[src/rtl/lifo_fifo_pkg.sv]
`default_nettype none
// ============================================================================
// Module   : lifo_fifo_pkg
// Purpose  : Shared definitions for the lifo_fifo_ctrl block.
//            - run-time mode encodings
//            - occupancy state encoding
//            - pointer helpers that wrap at an arbitrary MEM_SIZE
// Revision : 1.0 - initial release
// ============================================================================
package lifo_fifo_pkg;

  localparam logic MODE_FIFO = 1'b0;
  localparam logic MODE_LIFO = 1'b1;

  typedef enum logic [1:0] {
    ST_EMPTY = 2'd0,
    ST_PART  = 2'd1,
    ST_FULL  = 2'd2
  } occ_state_e;

  // Increment with wrap from size-1 back to 0 (size need not be a power of two).
  function automatic logic [31:0] ptr_inc(input logic [31:0] ptr, input logic [31:0] size);
    return (ptr == size - 32'd1) ? 32'd0 : ptr + 32'd1;
  endfunction

  // Decrement with wrap from 0 back to size-1.
  function automatic logic [31:0] ptr_dec(input logic [31:0] ptr, input logic [31:0] size);
    return (ptr == 32'd0) ? size - 32'd1 : ptr - 32'd1;
  endfunction

endpackage
`default_nettype wire

[src/rtl/lifo_fifo_ptr.sv]
`default_nettype none
// ============================================================================
// Module   : lifo_fifo_ptr
// Purpose  : Address pointer register that wraps at MEM_SIZE.
// Ports    : clk, rst_i   - clock, synchronous active-high reset
//            clr_i        - synchronous clear to 0 (priority over inc/dec)
//            inc_i, dec_i - step up / down; both together hold the value
//            ptr_o        - current pointer value
// Revision : 1.0 - initial release
// ============================================================================
module lifo_fifo_ptr
  import lifo_fifo_pkg::*;
#(
  parameter int ADR_WIDTH = 11,
  parameter int MEM_SIZE  = 2048
) (
  input  logic                 clk,
  input  logic                 rst_i,
  input  logic                 clr_i,
  input  logic                 inc_i,
  input  logic                 dec_i,
  output logic [ADR_WIDTH-1:0] ptr_o
);

  logic [ADR_WIDTH-1:0] ptr_d;
  logic [ADR_WIDTH-1:0] ptr_q;

  always_comb begin
    ptr_d = ptr_q;
    if (clr_i) begin
      ptr_d = '0;
    end else if (inc_i && !dec_i) begin
      ptr_d = ADR_WIDTH'(ptr_inc(32'(ptr_q), 32'(MEM_SIZE)));
    end else if (dec_i && !inc_i) begin
      ptr_d = ADR_WIDTH'(ptr_dec(32'(ptr_q), 32'(MEM_SIZE)));
    end
  end

  always_ff @(posedge clk) begin
    if (rst_i) begin
      ptr_q <= '0;
    end else begin
      ptr_q <= ptr_d;
    end
  end

  assign ptr_o = ptr_q;

endmodule
`default_nettype wire

[src/rtl/lifo_fifo_ctrl.sv]
`default_nettype none
// ============================================================================
// Module   : lifo_fifo_ctrl
// Purpose  : Sequencing controller running a 1-cycle-read dual-port RAM as a
//            FIFO (mode 0) or LIFO (mode 1). Data flows directly between the
//            client and the RAM; this block only produces addresses, enables,
//            occupancy, flags and read-data-valid timing.
// Ports    : clk, rst_i            - clock, synchronous active-high reset
//            mode_i                - 0 FIFO / 1 LIFO, taken only while empty
//            flush_i               - synchronous clear (mode is kept)
//            push_i, pop_i         - client requests
//            ram_we_o, ram_rde_o   - RAM write / read enables
//            ram_adr_wr_o/_rd_o    - RAM addresses
//            dat_valid_o           - RAM dat_o holds popped data this cycle
//            count_o, full_o, empty_o, mode_o - status
//            ovf_o, udf_o          - sticky error flags
// Options  : LIFO_FIFO_ERR_EN - when defined, ovf_o/udf_o are implemented;
//            otherwise both are tied to 0.
// Revision : 1.0 - initial release
// ============================================================================
module lifo_fifo_ctrl
  import lifo_fifo_pkg::*;
#(
  parameter int ADR_WIDTH = 11,
  parameter int MEM_SIZE  = 2048
) (
  input  logic                 clk,
  input  logic                 rst_i,
  input  logic                 mode_i,
  input  logic                 flush_i,
  input  logic                 push_i,
  input  logic                 pop_i,
  output logic                 ram_we_o,
  output logic                 ram_rde_o,
  output logic [ADR_WIDTH-1:0] ram_adr_wr_o,
  output logic [ADR_WIDTH-1:0] ram_adr_rd_o,
  output logic                 dat_valid_o,
  output logic [ADR_WIDTH:0]   count_o,
  output logic                 full_o,
  output logic                 empty_o,
  output logic                 mode_o,
  output logic                 ovf_o,
  output logic                 udf_o
);

  localparam logic [ADR_WIDTH:0] CNT_MAX = (ADR_WIDTH+1)'(MEM_SIZE);

  occ_state_e           state_q, state_d;
  logic [ADR_WIDTH:0]   count_q, count_d;
  logic                 full_q, full_d;
  logic                 empty_q, empty_d;
  logic                 mode_q, mode_d;
  logic                 valid_q, valid_d;

  logic                 push_acc, pop_acc;
  logic                 is_lifo;
  logic                 wr_inc, wr_dec, rd_inc, ptr_clr;
  logic [ADR_WIDTH-1:0] wr_ptr, rd_ptr, sp_m1;

  // Reset and flush win over client requests, so nothing reaches the RAM then.
  always_comb begin
    is_lifo  = (mode_q == MODE_LIFO);
    pop_acc  = pop_i & ~empty_q & ~flush_i & ~rst_i;
    push_acc = push_i & (~full_q | pop_acc) & ~flush_i & ~rst_i;
    // In LIFO the write instance is the stack pointer; a push/pop pair leaves it.
    wr_inc   = push_acc;
    wr_dec   = is_lifo & pop_acc;
    rd_inc   = ~is_lifo & pop_acc;
    // Pointers are re-zeroed whenever idle-empty so a mode change always starts
    // from a clean base (sp must equal count in LIFO).
    ptr_clr  = flush_i | ((state_q == ST_EMPTY) & ~push_acc);
  end

  lifo_fifo_ptr #(.ADR_WIDTH(ADR_WIDTH), .MEM_SIZE(MEM_SIZE)) u_wr_ptr (
    .clk   (clk),
    .rst_i (rst_i),
    .clr_i (ptr_clr),
    .inc_i (wr_inc),
    .dec_i (wr_dec),
    .ptr_o (wr_ptr)
  );

  lifo_fifo_ptr #(.ADR_WIDTH(ADR_WIDTH), .MEM_SIZE(MEM_SIZE)) u_rd_ptr (
    .clk   (clk),
    .rst_i (rst_i),
    .clr_i (ptr_clr),
    .inc_i (rd_inc),
    .dec_i (1'b0),
    .ptr_o (rd_ptr)
  );

  // sp holds count modulo MEM_SIZE, so sp-1 with wrap is the top entry even
  // when the stack is completely full (sp has wrapped to 0).
  assign sp_m1 = ADR_WIDTH'(ptr_dec(32'(wr_ptr), 32'(MEM_SIZE)));

  always_comb begin
    ram_we_o  = push_acc;
    ram_rde_o = pop_acc;
    if (is_lifo) begin
      ram_adr_wr_o = (push_acc && pop_acc) ? sp_m1 : wr_ptr;
      ram_adr_rd_o = (state_q == ST_EMPTY) ? '0 : sp_m1;
    end else begin
      ram_adr_wr_o = wr_ptr;
      ram_adr_rd_o = rd_ptr;
    end
  end

  // Occupancy FSM next-state; flags are derived from the next state.
  always_comb begin
    count_d = count_q;
    mode_d  = mode_q;
    valid_d = pop_acc;
    if (flush_i) begin
      count_d = '0;
    end else begin
      if (push_acc && !pop_acc) begin
        count_d = count_q + (ADR_WIDTH+1)'(1);
      end else if (pop_acc && !push_acc) begin
        count_d = count_q - (ADR_WIDTH+1)'(1);
      end
      if ((state_q == ST_EMPTY) && !push_acc) begin
        mode_d = mode_i;
      end
    end
    if (count_d == '0) begin
      state_d = ST_EMPTY;
    end else if (count_d == CNT_MAX) begin
      state_d = ST_FULL;
    end else begin
      state_d = ST_PART;
    end
    full_d  = (state_d == ST_FULL);
    empty_d = (state_d == ST_EMPTY);
  end

  always_ff @(posedge clk) begin
    if (rst_i) begin
      state_q <= ST_EMPTY;
      count_q <= '0;
      full_q  <= 1'b0;
      empty_q <= 1'b1;
      mode_q  <= MODE_FIFO;
      valid_q <= 1'b0;
    end else begin
      state_q <= state_d;
      count_q <= count_d;
      full_q  <= full_d;
      empty_q <= empty_d;
      mode_q  <= mode_d;
      valid_q <= valid_d;
    end
  end

  assign count_o     = count_q;
  assign full_o      = full_q;
  assign empty_o     = empty_q;
  assign mode_o      = mode_q;
  assign dat_valid_o = valid_q;

`ifdef LIFO_FIFO_ERR_EN
  logic ovf_q, ovf_d;
  logic udf_q, udf_d;

  always_comb begin
    ovf_d = ovf_q;
    udf_d = udf_q;
    if (flush_i) begin
      ovf_d = 1'b0;
      udf_d = 1'b0;
    end else begin
      if (push_i && full_q && !pop_acc) ovf_d = 1'b1;
      if (pop_i && empty_q) udf_d = 1'b1;
    end
  end

  always_ff @(posedge clk) begin
    if (rst_i) begin
      ovf_q <= 1'b0;
      udf_q <= 1'b0;
    end else begin
      ovf_q <= ovf_d;
      udf_q <= udf_d;
    end
  end

  assign ovf_o = ovf_q;
  assign udf_o = udf_q;
`else
  assign ovf_o = 1'b0;
  assign udf_o = 1'b0;
`endif

endmodule
`default_nettype wire

[config.mk]
export PLATFORM = ihp-sg13g2
export DESIGN_NAME = lifo_fifo_ctrl
export DESIGN_NICKNAME = d
export VERILOG_FILES = /design/src/rtl/lifo_fifo_pkg.sv /design/src/rtl/lifo_fifo_ptr.sv /design/src/rtl/lifo_fifo_ctrl.sv
export SDC_FILE = /design/constraint.sdc
export NUM_CORES = 1
export LEC_CHECK = 0
export ABC_CLOCK_PERIOD_IN_PS = 4100
export BUFFER_PORTS_ARGS = -buffer_cell sg13g2_buf_4
export CAP_MARGIN = 40
export CORE_MARGIN = 24
export CORE_UTILIZATION = 40
export DETAILED_ROUTE_END_ITERATION = 16
export MAX_ROUTING_LAYER = Metal4
export PLACE_DENSITY = 0.62
export SYNTH_ARGS = -nofsm -noshare
export SYNTH_HDL_FRONTEND = slang
export SYNTH_SLANG_ARGS = --single-unit
[constraint.sdc]
create_clock -name clk -period 4.1 [get_ports clk]
set_input_delay 0.82 -clock clk [delete_from_list [all_inputs] [get_ports clk]]
set_output_delay 0.82 -clock clk [all_outputs]
set_load 0.005 [all_outputs]
[ihp-sg13g2_excerpts/config.mk]
# From ihp-sg13g2/config.mk (excerpt)
# A value set with ?= is a default, which the design's own settings replace.
export DONT_USE_CELLS += \
sg13g2_lgcp_1 \
sg13g2_sighold \
sg13g2_slgcp_1 \
sg13g2_dfrbp_2
export IO_PLACER_V ?= Metal2
export IO_PLACER_H ?= Metal3
export MIN_ROUTING_LAYER    ?= Metal2
export MAX_ROUTING_LAYER    ?= Metal5
[ihp-sg13g2_excerpts/tech.lef]
# From ihp-sg13g2/lef/sg13g2_tech.lef (excerpt)
LAYER Metal2
  TYPE ROUTING ;
  DIRECTION VERTICAL ;
  PITCH 0.48 ;
  WIDTH 0.20 ;
END Metal2
LAYER Metal3
  TYPE ROUTING ;
  DIRECTION HORIZONTAL ;
  PITCH 0.42 ;
  WIDTH 0.20 ;
END Metal3
LAYER Metal4
  TYPE ROUTING ;
  DIRECTION VERTICAL ;
  PITCH 0.48 ;
  WIDTH 0.20 ;
END Metal4
LAYER Metal5
  TYPE ROUTING ;
  DIRECTION HORIZONTAL ;
  PITCH 0.42 ;
  WIDTH 0.20 ;
END Metal5
# From ihp-sg13g2/lef/sg13g2_stdcell.lef (excerpt)
SITE CoreSite
  CLASS CORE ;
  SIZE 0.48 BY 3.78 ;
END CoreSite
[ihp-sg13g2_excerpts/setRC.tcl]
# From ihp-sg13g2/setRC.tcl (excerpt)
# Resistance in kohm and capacitance in pF, per um of wire. Final timing uses extracted values instead.
set_layer_rc -layer Metal2 -resistance 2.53519E-03 -capacitance 1.69121E-04
set_layer_rc -layer Metal3 -resistance 1.54329E-03 -capacitance 1.82832E-04
set_layer_rc -layer Metal4 -resistance 6.31424E-04 -capacitance 1.66454E-04
set_layer_rc -layer Metal5 -resistance 6.84051E-04 -capacitance 8.57431E-05
set_wire_rc -signal -resistance 2.07259E-03 -capacitance 1.73072E-04
set_wire_rc -clock -resistance 2.48603E-03 -capacitance 1.44812E-04
[ihp-sg13g2_excerpts/cells.lib]
/* Excerpt of the cell library that the flow read, with its values unchanged. It holds, for a
   selection of cell families, the type with the most total area after synthesis of run 1. Some
   cells of the worst setup path after layout of run 1 are included. Delay tables are given for some
   arcs of that path, cut to the rows and columns near its slews and loads. Where several tables fit
   an arc's edges, the slowest sets its delay; tables that set no delay on this path are left out.
   Everything else is left out. */
/* ihp-sg13g2/lib/sg13g2_stdcell_typ_1p20V_25C.lib */
library (sg13g2_stdcell_typ_1p20V_25C) {
  delay_model : table_lookup;
  capacitive_load_unit (1,pf);
  leakage_power_unit : "1pW";
  time_unit : "1ns";
  voltage_unit : "1V";
  nom_temperature : 25;
  nom_voltage : 1.2;
  operating_conditions (sg13g2_stdcell_typ_1p20V_25C) {
    process : 1;
    temperature : 25;
    voltage : 1.2;
  }
  lu_table_template (TIMING_DELAY_7x7ds1) {
    variable_1 : input_net_transition;
    variable_2 : total_output_net_capacitance;
  }
  cell (sg13g2_buf_4) {
    area : 14.5152;
    pin (X) {
      direction : "output";
      function : "A";
      timing () {
        related_pin : "A";
        timing_sense : positive_unate;
        timing_type : combinational;
        cell_rise (TIMING_DELAY_7x7ds1) {
          index_1 ("0.0186, 0.0966, 0.174");
          index_2 ("0.001, 0.0936");
          values ( \
            "0.0708627, 0.146472", \
            "0.112562, 0.189354", \
            "0.142069, 0.221334" \
          );
        }
      }
    }
    pin (A) {
      direction : "input";
      capacitance : 0.00370215;
    }
  }
  cell (sg13g2_dfrbpq_1) {
    area : 48.9888;
    cell_leakage_power : 510.516;
    pin (Q) {
      direction : "output";
      function : "IQ";
    }
    pin (CLK) {
      direction : "input";
      capacitance : 0.00276968;
    }
    pin (D) {
      direction : "input";
      capacitance : 0.00141962;
    }
    pin (RESET_B) {
      direction : "input";
      capacitance : 0.00508666;
    }
    ff (IQ,IQN) {
      clear : "RESET_B'";
      clocked_on : "CLK";
      next_state : "D";
    }
  }
  cell (sg13g2_nand2_1) {
    area : 7.2576;
    pin (Y) {
      direction : "output";
      function : "!(A*B)";
      timing () {
        related_pin : "B";
        timing_sense : negative_unate;
        timing_type : combinational;
        cell_fall (TIMING_DELAY_7x7ds1) {
          index_1 ("0.174, 0.3294, 0.6408");
          index_2 ("0.039, 0.0648, 0.108");
          values ( \
            "0.264002, 0.370969, 0.547623", \
            "0.323694, 0.43819, 0.618674", \
            "0.421046, 0.55329, 0.750662" \
          );
        }
      }
    }
    pin (A) {
      direction : "input";
      capacitance : 0.00288593;
    }
    pin (B) {
      direction : "input";
      capacitance : 0.00297812;
    }
  }
  cell (sg13g2_nand2b_1) {
    area : 9.072;
    pin (Y) {
      direction : "output";
      function : "!(!A_N*B)";
      timing () {
        related_pin : "B";
        timing_sense : negative_unate;
        timing_type : combinational;
        cell_fall (TIMING_DELAY_7x7ds1) {
          index_1 ("0.0186, 0.0966, 0.174");
          index_2 ("0.0234, 0.039");
          values ( \
            "0.132506, 0.196462", \
            "0.167966, 0.232847", \
            "0.198831, 0.266945" \
          );
        }
      }
    }
    pin (A_N) {
      direction : "input";
      capacitance : 0.00224218;
    }
    pin (B) {
      direction : "input";
      capacitance : 0.00302537;
    }
  }
  cell (sg13g2_nor2_1) {
    area : 7.2576;
    cell_leakage_power : 82.9235;
    pin (Y) {
      direction : "output";
      function : "!(A+B)";
    }
    pin (A) {
      direction : "input";
      capacitance : 0.00304068;
    }
    pin (B) {
      direction : "input";
      capacitance : 0.00291906;
    }
  }
  cell (sg13g2_nor3_1) {
    area : 9.072;
    pin (Y) {
      direction : "output";
      function : "!(A+B+C)";
      timing () {
        related_pin : "C";
        timing_sense : negative_unate;
        timing_type : combinational;
        cell_rise (TIMING_DELAY_7x7ds1) {
          index_1 ("0.0966, 0.174, 0.3294");
          index_2 ("0.001, 0.0234");
          values ( \
            "0.079928, 0.28532", \
            "0.0963977, 0.315647", \
            "0.11943, 0.375461" \
          );
        }
      }
    }
    pin (A) {
      direction : "input";
      capacitance : 0.00301098;
    }
    pin (B) {
      direction : "input";
      capacitance : 0.00302226;
    }
    pin (C) {
      direction : "input";
      capacitance : 0.00289876;
    }
  }
  cell (sg13g2_xnor2_1) {
    area : 14.5152;
    cell_leakage_power : 194.767;
    pin (Y) {
      direction : "output";
      function : "!(A^B)";
    }
    pin (A) {
      direction : "input";
      capacitance : 0.00562179;
    }
    pin (B) {
      direction : "input";
      capacitance : 0.00508831;
    }
  }
  cell (sg13g2_xor2_1) {
    area : 14.5152;
    pin (X) {
      direction : "output";
      function : "(A^B)";
      timing () {
        related_pin : "B";
        timing_sense : positive_unate;
        timing_type : combinational;
        when : "!A";
        cell_rise (TIMING_DELAY_7x7ds1) {
          index_1 ("0.174, 0.3294");
          index_2 ("0.001, 0.0234");
          values ( \
            "0.127468, 0.258204", \
            "0.158904, 0.289961" \
          );
        }
      }
    }
    pin (A) {
      direction : "input";
      capacitance : 0.00574527;
    }
    pin (B) {
      direction : "input";
      capacitance : 0.00513561;
    }
  }
}
Use of the excerpt's cells after synthesis of run 1
Cells by type
  dfrbpq_1: count 39, area 1910.6 um2
  xnor2_1: count 29, area 420.9 um2
  nor2_1: count 52, area 377.4 um2
  nor3_1: count 21, area 190.5 um2
  xor2_1: count 13, area 188.7 um2
  nand2_1: count 25, area 181.4 um2
  nand2b_1: count 7, area 63.5 um2
  buf_4: count 2, area 29.0 um2
  other types (26): count 169, area 1709.0 um2
  total: count 357, area 5071.1 um2

Slew, load and delay along the final worst setup path of run 1
Loads are pin plus wire capacitance. Wire resistance can move a delay away from a plain table lookup.
Start of the path
  kind: input to output
  arrival at the input port: 0.8200 ns
Arc by arc
  buf_4: arc A->X, edge in and out rise->rise, wire delay to the input 0.0001 ns, slew at the input 0.0003 ns, load 0.0070 pF, arc delay 0.0660 ns
  nand2b_1: arc B->Y, edge in and out rise->fall, wire delay to the input 0.0001 ns, slew at the input 0.0239 ns, load 0.0336 pF, arc delay 0.1762 ns
  nor3_1: arc C->Y, edge in and out fall->rise, wire delay to the input 0.0005 ns, slew at the input 0.1983 ns, load 0.0176 pF, arc delay 0.2664 ns
  nand2_1: arc B->Y, edge in and out rise->fall, wire delay to the input 0.0002 ns, slew at the input 0.2644 ns, load 0.0441 pF, arc delay 0.3200 ns
  nor3_1: arc C->Y, edge in and out fall->rise, wire delay to the input 0.0009 ns, slew at the input 0.2729 ns, load 0.0090 pF, arc delay 0.1976 ns
  xor2_1: arc B->X, edge in and out rise->rise, wire delay to the input 0.0000 ns, slew at the input 0.1835 ns, load 0.0048 pF, arc delay 0.1517 ns
  buf_4: arc A->X, edge in and out rise->rise, wire delay to the input 0.0000 ns, slew at the input 0.0813 ns, load 0.0084 pF, arc delay 0.1105 ns
At the end point
  arrival time: 2.1105 ns
  data required time: 3.2800 ns
  path slack: 1.1695 ns

==> summary.txt, run 1 <==
Route
  • Metal3 wire length: 4820 um
  • DRC: 0
  • Via count: 2604
  • Wl on Metal2: 5410 um
  • Max layer used: Metal4
  • Routed wl Metal4: 247 um
  • Vias per cell: 5.74
  • Routed len/inst: 23.1 um
  • DRT Wirelength: 10500 um
  • Iter 0 DRT Violations: 181
  • ANT nets after route: 0
  • TritonRoute pass-1 iters: 4

Global routing
  • Pin count of the biggest net entering global routing: 9
  • Initial antenna violation count: 0
  • Vias in the first global route: about 2700
  • Tot GR Track Use: ~8%
  • Global route overflow: 0
  • First-pass GRT wire length: 17200 um

Logic synthesis
  • Sequential fraction of the synthesis area: a little under two fifths
  • Distinct cell type count after synthesis: 34
  • Post-Syn Instances: 357
  • Main synth FF type: dfrbpq_1
  • Syn_area_per_cell: 14.2 sq um
  • Cell accounting for the most synthesized area: dfrbpq_1
  • Synthesized area: 0.00507 sq mm
  • Yosys reg bits: 39
  • Synthesis Warnings: 1
  • Dominant cells by area after synthesis: dfrbpq_1, xnor2_1, nor2_1, nor3_1, xor2_1
  • Share of the synthesized area in the top cell type: 37.7%

Setup path
  • Stages on worst setup path: 7
  • Crit path cell chain: buf_4 > nand2b_1 > nor3_1 > nand2_1 > nor3_1 > xor2_1 > buf_4
  • Max incr delay on CP: 0.32 ns
  • WP data arrival: 2.11 ns
  • Family with the most delay on the worst path: simple AND/OR/NAND/NOR gates
  • Crit end category: primary output
  • Crit path launch type: primary input
  • CP Class: primary input to primary output
  • Largest fanout on the critical path: 8
  • Slowest-stage cell, CP: nand2_1
  • Worst path buffer plus inverter count: 2
  • Worst endpoint required time: roughly 3.3 ns
  • Worst r2r src: empty_o
  • R2R depth: 6
  • Reg2reg end: u_wr_ptr.ptr_o[10]
  • Reg2reg setup slack: approximately 2.4 ns

Floorplan
  • Die ar.: 0.0258 sq mm
  • Initial Util: between 40% and 50%
  • Top Ports: 48
  • Core Box Area: 0.0123 sq mm
  • Tapcells: 0
  • Die width: 161 um
  • Die height: 161 um
  • Num rows: 29

STA
  • Final Hold Fails: 0
  • Fin. max-slew vios: 0
  • Setup slack after layout: 1.17 ns
  • RSZ-0062 raised after global routing: false
  • Fmax: between 300 and 400 MHz
  • Slew of the pin with the lowest slew margin: 0.485 ns
  • Max-fanout violation count: 0
  • Final setup fails: 0
  • Final period util: 71.5%
  • Fin Clk Skew: 0.00552 ns
  • Max-Slew Margin vs Limit: 80.7%
  • Crit path time final: between 2 and 3 ns
  • Sum Neg Setup Slack: 0 ns

Clock network
  • Hold Buf Count CTS: 0
  • CTS clk-pin slew, worst paths: about 0.04 ns
  • CTS Root Cell: buf_4
  • Setup Fix Bufs, Post-CTS: 0
  • Htree depth: 3
  • Sink Count: 39
  • Max Root-Sink Buffers: 2
  • Total CTS buffers: 9
  • Clock Latency Late Sink: 0.23 ns
  • PostCTS Resize Cnt: 0
  • CTS tree: built

Hold path
  • Worst min path class: register to register
  • Hold Path Cell Cnt: 2
  • WHS Endpoint: u_rd_ptr.ptr_o[0]
  • Hold_sp: u_rd_ptr.ptr_o[0]

Layout
  • Antenna Diode Count: 0
  • Register area: approximately 0.0019 sq mm
  • Multi-input logic area: 0.00287 sq mm
  • Filler Cell Count: 780
  • NumNets Final: 461
  • Share of layout cells above drive strength 1: between 10% and 20%
  • Synth-to-Final Area Change: 20.9%

Power
  • PwrDens: 117 mW/mm^2
  • Worst vdd ir: 1.20 mV
  • LEAKAGE: 405 nW

Placed design
  • Port Buffers: 45
  • GP Congestion: 0.608
  • Setup WS pre-CTS: 1.18 ns
  • Post-DP HPWL: roughly 8400 um

Run status
  • Status: finished, final reports clean

Job
  • Max-cap violations: 0
synth_stat cells, types with 6 or more instances:
library cell and n:
xor2_1 13, nor2_1 52, inv_1 21, nand2b_1 7
and2_1 9, nand4_1 14, mux2_1 7, nand3_1 19
xnor2_1 29, buf_1 13, dfrbpq_1 39, nor3_1 21
and3_1 6, nand2_1 25, o21ai_1 18, nor4_1 9
a21oi_1 12
per-stage QoR:
stage / power [mW] / util (%) / std cells / area [sq um] / hold WS, ns
after floorplan: 0.544 / - / 396 / 5350 / 0.304
after CTS: 0.724 / 49.8 / 454 / 6130 / 0.336
after global routing: 0.745 / 49.8 / 454 / 6130 / 0.374
after global placement: 0.554 / 48.7 / 444 / 5990 / 0.319
final: 0.718 / 49.8 / 454 / 6130 / 0.343
after detailed placement: 0.554 / 48.7 / 444 / 5990 / 0.323
kinds of logic after synthesis:
logic type / Yosys count / synth area share (%)
AOI/OAI and AO/OA: 43 / 8.62
other: 2 / 0.286
DFF: 39 / 37.7
muxes: 7 / 2.50
and+or+nand+nor: 185 / 33.4
xor gates and xnor gates: 42 / 12.0
buffers and inverters: 39 / 5.51
area by class of cell:
| type | instances | share of cell area (%) |
|---|---|---|
| clock buffers | 9 | 2.13 |
| clock inverters | 1 | 0.0888 |
| inverters | 21 | 1.86 |
| multi-input cells | 277 | 46.8 |
| flip-flops and latches | 39 | 31.2 |
| tie cells | 41 | 4.85 |
| repair buffers | 66 | 13.1 |
worst reg2reg max path: cells and delay by family (launching register included):
family          cells  stage delay, ns
compound gates      1            0.18
flops               1            0.20
mux                 1            0.19
simple gates        4            1.02
where the power goes:
group	switching, mW	internal, mW	total, mW
Sequential	0.00110	0.514	0.515
Combinational	0.0215	0.0116	0.0332
Clock	0.0881	0.0812	0.170
worst max path at each step:
stage          startpoint         endpoint  slack, ns
2_1_floorplan     flush_i  ram_adr_wr_o[2]       1.55
3_3_place_gp        pop_i  ram_adr_wr_o[5]       1.21
3_5_place_dp        pop_i  ram_adr_wr_o[2]       1.18
4_1_cts             pop_i  ram_adr_wr_o[2]       1.16
5_1_grt             pop_i  ram_adr_wr_o[4]        1.0
6_report            pop_i  ram_adr_wr_o[2]       1.17
per-layer routing:
layer | up-vias | GRT usage, %
Metal5 | - | -
Metal3 | 55 | 9.44
Metal1 | 1406 | -
Metal4 | 0 | 0.0871
Metal2 | 1143 | 14.1
flip-flops by register name, indices dropped and copies added (netlist names):
register and flops:
empty_o 1, u_wr_ptr.ptr_o 11, u_rd_ptr.ptr_o 11, mode_o 1, dat_valid_o 1, state_q 2
count_o 12
cell usage in the layout, fill, tap and decap left out:
master	Yosys	layout
nand3b_1	1	1
buf_1	13	21
a21oi_1	12	12
nor4_1	9	9
nor2b_1	5	5
or4_1	3	3
a221oi_1	4	4
tiehi	1	39
a21o_1	5	5
buf_4	2	54
nor3_1	21	21
or2_1	4	4
or3_1	2	2
nor2_1	52	52
inv_1	21	22
nor2_2	1	1
nand2_1	25	25
mux2_1	7	7
xnor2_1	29	29
nor4_2	3	3
xor2_1	13	13
and2_1	9	9
nand2b_1	7	7
nand4_1	14	14
o21ai_1	18	18
tielo	1	2
nand3_1	19	19
and3_1	6	6
dfrbpq_1	39	39
and4_1	3	3
nor3_2	1	1
a22oi_1	4	4
(Power assumes the default switching activity.)
==> inputs of run 2 (changes only) <==
ABC_CLOCK_PERIOD_IN_PS = 2500   (was 4100)
PLACE_DENSITY = 0.64   (was 0.62)
clock period = 2.5 ns   (was 4.1 ns; I/O delays follow)
==> run 2 against run 1 <==
Compared with the run above: via count is 1.5% higher; flip-flop and latch count stayed put; clock power is 66% higher; clock skew is 0.0016 ns lower; final area is 0.36% higher; cell count is 0.66% higher; routed wire length is 0.62% lower; first-iteration DRC count is 17% lower; die area stayed put; critical path type unchanged.
==> summary.txt, run 2 (synthesis gave the netlist of run 1 again) <==
STA
  • Max-Slew Margin vs Limit: 80.6% (about the same)
  • Crit path time final: ~2.2 ns
  • Setup slack after layout: 0.287 ns (-0.883 ns)
  • Sum Neg Setup Slack: 0 ns (unchanged)
  • Fin Clk Skew: 0.00397 ns (-0.00155 ns)
  • Slew of the pin with the lowest slew margin: 0.486 ns (+0.000606 ns)
  • Fin. max-slew vios: 0 (unchanged)
  • Final setup fails: 0 (unchanged)
  • Fmax: approximately 450 MHz
  • Final Hold Fails: 0 (unchanged)
  • Final hold slack: 0.335 ns (-0.00811 ns)
  • Final period util: around nine tenths
  • Max-fanout violation count: 0 (unchanged)
  • RSZ-0062 raised after global routing: false

Route
  • Vias per cell: 5.78 (+0.83%)
  • ANT nets after route: 0 (unchanged)
  • Iter 0 DRT Violations: 151 (-17%)
  • TritonRoute pass-1 iters: 4 (unchanged)
  • DRC: 0 (unchanged)
  • Routed len/inst: 22.8 um (-1.3%)
  • Via count: 2643 (+1.5%)
  • DRT Wirelength: 10400 um (-0.62%)

Setup path
  • Crit end category: primary output
  • Crit path cell chain: buf_4 > or2_1 > nor3_1 > nand2_1 > nor3_1 > xor2_1 > buf_4
  • Stages on worst setup path: 7 (unchanged)
  • CP startpoint: rst_i
  • Worst r2r src: count_o[0]
  • Slowest-stage cell, CP: nand2_1
  • Crit path launch type: primary input
  • WP data arrival: 1.71 ns (-0.40 ns)
  • Max incr delay on CP: 0.31 ns (about the same)
  • Largest fanout on the critical path: 8 (unchanged)
  • R2R depth: 7 (+1)
  • Worst endpoint required time: 2.00 ns (-1.28 ns)
  • Family with the most delay on the worst path: simple AND/OR/NAND/NOR gates
  • Critical Path End: ram_adr_wr_o[2]
  • CP Class: primary input to primary output
  • Reg2reg end: empty_o
  • Worst path buffer plus inverter count: 2 (unchanged)
  • Reg2reg setup slack: 0.93 ns (-1.47 ns)

Clock network
  • Max Root-Sink Buffers: 2 (unchanged)
  • PostCTS Resize Cnt: 0 (unchanged)
  • CTS clk-pin slew, worst paths: 0.04 ns (about the same)
  • Setup Fix Bufs, Post-CTS: 0 (unchanged)
  • Sink Count: 39 (unchanged)
  • Htree depth: 3 (unchanged)
  • Clock Latency Late Sink: 0.23 ns (about the same)
  • CTS tree: built
  • Total CTS buffers: 9 (unchanged)
  • Hold Buf Count CTS: 0 (unchanged)
  • CTS Root Cell: buf_4

Global routing
  • Pin count of the biggest net entering global routing: 9 (unchanged)
  • First-pass GRT wire length: 16900 um (-1.8%)
  • Initial antenna violation count: 0 (unchanged)
  • Metal3 GRT Util: 9.24% (-0.20 points)
  • Metal2 usage: 13.8% (-0.35 points)
  • Vias in the first global route: 2742 (+1.3%)
  • Metal4 Track Usage GR: 0% (-0.087 points)
  • GR peak layer: Metal2
  • Tot GR Track Use: 7.81% (-0.21 points)
  • Global route overflow: 0 (unchanged)

Layout
  • Share of layout cells above drive strength 1: 12.9% (-0.085 points)
  • Post-layout util: 50.0% (+0.18 points)
  • Antenna Diode Count: 0 (unchanged)
  • Most frequent cells in the layout: buf_4, nor2_1, dfrbpq_1, tiehi, xnor2_1
  • Commonest non-fill, non-tap cell in the layout: buf_4
  • NumNets Final: 464 (+0.65%)
  • Synth-to-Final Area Change: 21.3%
  • Final Cell Area: 0.00615 sq mm (+0.36%)
  • Max reg flops: 12 (unchanged)

Floorplan
  • Die ar.: 0.0258 sq mm (unchanged)
  • Initial Util: 41.2% (unchanged)
  • Top Ports: 48 (unchanged)
  • Die width: 161 um (unchanged)
  • Tapcells: 0 (unchanged)
  • Core Box Area: 0.0123 sq mm (unchanged)
  • Num rows: 29 (unchanged)
  • Die height: 161 um (unchanged)

Hold path
  • Worst min path class: register to register

Placed design
  • GP Congestion: 0.625 (+2.8%)
  • Setup WS pre-CTS: 0.296 ns (-0.879 ns)
  • Placed inst area: 0.00602 sq mm (+0.36%)
  • Post-DP HPWL: 8440 um (+0.50%)
  • Port Buffers: 45 (unchanged)

Power
  • PwrDens: 192 mW/mm^2 (+64%)
  • Worst vdd ir: 3.34 mV (+180%)
  • LEAKAGE: 410 nW (+1.3%)

Run status
  • Status: finished, final reports clean

Job
  • Max-cap violations: 0 (unchanged)
## run 2: cell count changes in the layout (fill, tap and decap cells not counted)
cell,previous run,this run
buf_1,21,24
## run 2: where the power goes
group | switching, mW | internal [mW]
logic | 0.0356 | 0.0192
registers | 0.00175 | 0.843
clock network | 0.148 | 0.133
total | 0.185 | 0.995
## run 2: worst min path at each step
stage	startpoint	to	slack, ns	cells after the start
final	u_rd_ptr.ptr_o[0]	u_rd_ptr.ptr_o[0]	0.33	2
after floorplan	u_wr_ptr.ptr_o[5]	u_wr_ptr.ptr_o[5]	0.30	2
after global placement	u_rd_ptr.ptr_o[0]	u_rd_ptr.ptr_o[0]	0.32	2
after detailed placement	u_rd_ptr.ptr_o[0]	u_rd_ptr.ptr_o[0]	0.32	2
after CTS	u_rd_ptr.ptr_o[0]	u_rd_ptr.ptr_o[0]	0.34	2
after global routing	u_rd_ptr.ptr_o[0]	u_rd_ptr.ptr_o[0]	0.36	2
## run 2: layer usage
metal / part of all wire [%] / routed length [um] / up-vias
Metal4: 3.1 / 320 / 0
Metal1: - / - / 1411
Metal3: 46 / 4800 / 55
Metal2: 51 / 5290 / 1177
Metal5: 0 / 0 / -
## run 2: worst min-delay path: cells and delay by family, from the launching register on
family                    cells  cell delay [ns]
DFF                           1             0.19
and+or+nand+nor               1             0.04
xor gates and xnor gates      1             0.08
## run 2: per-stage QoR
stage / std cells / total power, mW
floorplan: 396 / 0.892
global placement: 447 / 0.909
detailed placement: 447 / 0.909
CTS: 457 / 1.19
global route: 457 / 1.23
finish: 457 / 1.18
## run 2: area by class of cell
| type | count | area, sq um |
|---|---|---|
| clock inverter | 1 | 5.44 |
| sequential | 39 | 1910 |
| inverter | 21 | 114 |
| clock buffer | 9 | 131 |
| tie | 41 | 298 |
| timing repair buffer | 69 | 827 |
| fill | 745 | 6160 |
| multi-input combinational | 277 | 2870 |
==> inputs of run 3 (changes only) <==
CORE_UTILIZATION = 45   (was 40)
PLACE_DENSITY = 0.7   (was 0.64)
==> run 3 against run 2 <==
Compared with the run above: combinational power about the same; critical path type unchanged; maximum frequency is 5.2% lower; worst hold slack better by 0.0050 ns; total power fell by 0.32%.
==> summary.txt, run 3 (synthesis gave the netlist of run 1 again) <==
STA
  • Slew of the pin with the lowest slew margin: 0.447 ns (-0.0382 ns)
  • Crit path time final: 2.34 ns (+0.123 ns)
  • Final Hold Fails: 0 (unchanged)
  • Max-Slew Margin vs Limit: 82.2% (+1.5 points)
  • Final setup fails: 0 (unchanged)
  • Sum Neg Setup Slack: 0 ns (unchanged)
  • Fin Clk Skew: 0.00923 ns (+0.00527 ns)
  • Fmax: 428 MHz (-5.2%)
  • RSZ-0062 raised after global routing: false
  • Fin. max-slew vios: 0 (unchanged)
  • Max-fanout violation count: 0 (unchanged)
  • Final period util: 93.4% (+4.9 points)

Route
  • Iter 0 DRT Violations: 211 (+40%)
  • Routed len/inst: 22.8 um (about the same)
  • Via count: 2612 (-1.2%)
  • Wl on Metal2: 5250 um (-0.66%)
  • TritonRoute pass-1 iters: 5 (+1)
  • Vias per cell: 5.74 (-0.74%)
  • ANT nets after route: 0 (unchanged)
  • Metal3 wire length: 4880 um (+1.6%)
  • DRC: 0 (unchanged)
  • Routed wl Metal4: 229 um (-28%)
  • DRT Wirelength: 10400 um (-0.48%)

Floorplan
  • Initial Util: 46.8% (+5.7 points)
  • Num rows: 27 (-6.9%)
  • Tapcells: 0 (unchanged)
  • Top Ports: 48 (unchanged)
  • Die width: 154 um (-4.0%)
  • Die ar.: 0.0238 sq mm (-7.9%)
  • Core Box Area: 0.0108 sq mm (-12%)
  • Die height: 154 um (-4.0%)

Layout
  • NumNets Final: 462 (-0.43%)
  • Most frequent cells in the layout: buf_4, nor2_1, dfrbpq_1, tiehi, xnor2_1
  • Post-layout util: 56.7% (+6.7 points)
  • Share of layout cells above drive strength 1: 13.0% (+0.057 points)
  • Commonest non-fill, non-tap cell in the layout: buf_4
  • Max reg flops: 12 (unchanged)
  • Antenna Diode Count: 0 (unchanged)
  • Synth-to-Final Area Change: 21.0%

Clock network
  • CTS tree: built
  • Clock Latency Late Sink: 0.23 ns (about the same)
  • Total CTS buffers: 9 (unchanged)
  • PostCTS Resize Cnt: 0 (unchanged)
  • CTS Root Cell: buf_4
  • Max Root-Sink Buffers: 2 (unchanged)
  • Hold Buf Count CTS: 0 (unchanged)
  • CTS clk-pin slew, worst paths: 0.04 ns (about the same)
  • Htree depth: 3 (unchanged)
  • Setup Fix Bufs, Post-CTS: 0 (unchanged)
  • Sink Count: 39 (unchanged)

Global routing
  • Pin count of the biggest net entering global routing: 9 (unchanged)
  • Global route overflow: 0 (unchanged)
  • Vias in the first global route: 2727 (-0.55%)
  • Tot GR Track Use: 8.53% (+0.72 points)
  • Initial antenna violation count: 0 (unchanged)
  • First-pass GRT wire length: 16600 um (-1.5%)

Setup path
  • Crit path launch type: primary input
  • Worst endpoint required time: 2.00 ns (about the same)
  • WP data arrival: 1.84 ns (+0.13 ns)
  • Worst r2r src: empty_o
  • Largest fanout on the critical path: 8 (unchanged)
  • Reg2reg end: u_wr_ptr.ptr_o[10]
  • CP Class: primary input to primary output
  • R2R depth: 7 (unchanged)
  • Reg2reg setup slack: 0.81 ns (-0.12 ns)
  • Crit end category: primary output

Hold path
  • WHS Endpoint: u_wr_ptr.ptr_o[5]
  • Hold_sp: u_wr_ptr.ptr_o[5]
  • Worst min path class: register to register
  • Hold Path Cell Cnt: 2 (unchanged)

Placed design
  • Port Buffers: 45 (unchanged)
  • GP Congestion: 0.623 (-0.35%)
  • Post-DP HPWL: 8280 um (-1.9%)

Power
  • Worst vdd ir: 2.32 mV (-30%)
  • PwrDens: 192 mW/mm^2 (about the same)
  • LEAKAGE: 314 nW (-23%)

Run status
  • Status: finished, final reports clean

Job
  • Max-cap violations: 0 (unchanged)
## run 3: critical path, cell delays in order
cell and delay, ns:
buf_4 0.07, or2_1 0.17, nor3_1 0.27, nand2_1 0.33
nor3_1 0.21, xor2_1 0.16, buf_4 0.11
## run 3: metrics by stage
stage,instances,power [mW],area [sq um],hold slack [ns],worst slack (ns)
2_1_floorplan,396,0.892,5350,0.304,0.591
3_3_place_gp,445,0.909,6000,0.322,0.277
3_5_place_dp,445,0.909,6000,0.327,0.205
4_1_cts,455,1.19,6140,0.341,0.203
5_1_grt,455,1.22,6140,0.359,0.0390
6_report,455,1.18,6140,0.340,0.164
## run 3: worst max path at each step
stage | slack (ns) | cells past startpoint | startpoint | end
6_report | 0.16 | 7 | rst_i | ram_adr_wr_o[2]
5_1_grt | 0.04 | 7 | rst_i | ram_adr_wr_o[5]
4_1_cts | 0.20 | 7 | rst_i | ram_adr_wr_o[2]
3_5_place_dp | 0.21 | 7 | rst_i | ram_adr_wr_o[2]
3_3_place_gp | 0.28 | 7 | rst_i | ram_adr_wr_o[5]
2_1_floorplan | 0.59 | 6 | flush_i | ram_adr_wr_o[2]
## run 3: area by class of cell
class                           instances  area, sq um
Fill cell                             642         4690
Multi-Input combinational cell        277         2870
Sequential cell                        39         1910
Timing Repair Buffer                   67          813
Tie cell                               41          298
Clock buffer                            9          131
Inverter                               21          114
Clock inverter                          1         5.44
## run 3: metal layers
metal | GRT usage, % | part of all wire [%]
Metal2 | 14.5 | 51
Metal3 | 10.4 | 47
Metal4 | 0.0575 | 2.2
Metal5 | - | 0
## run 3: power breakdown
part,total (mW),internal (mW),switching [mW]
combinational,0.0551,0.0190,0.0360
sequential,0.845,0.843,0.00177
clock,0.277,0.133,0.144
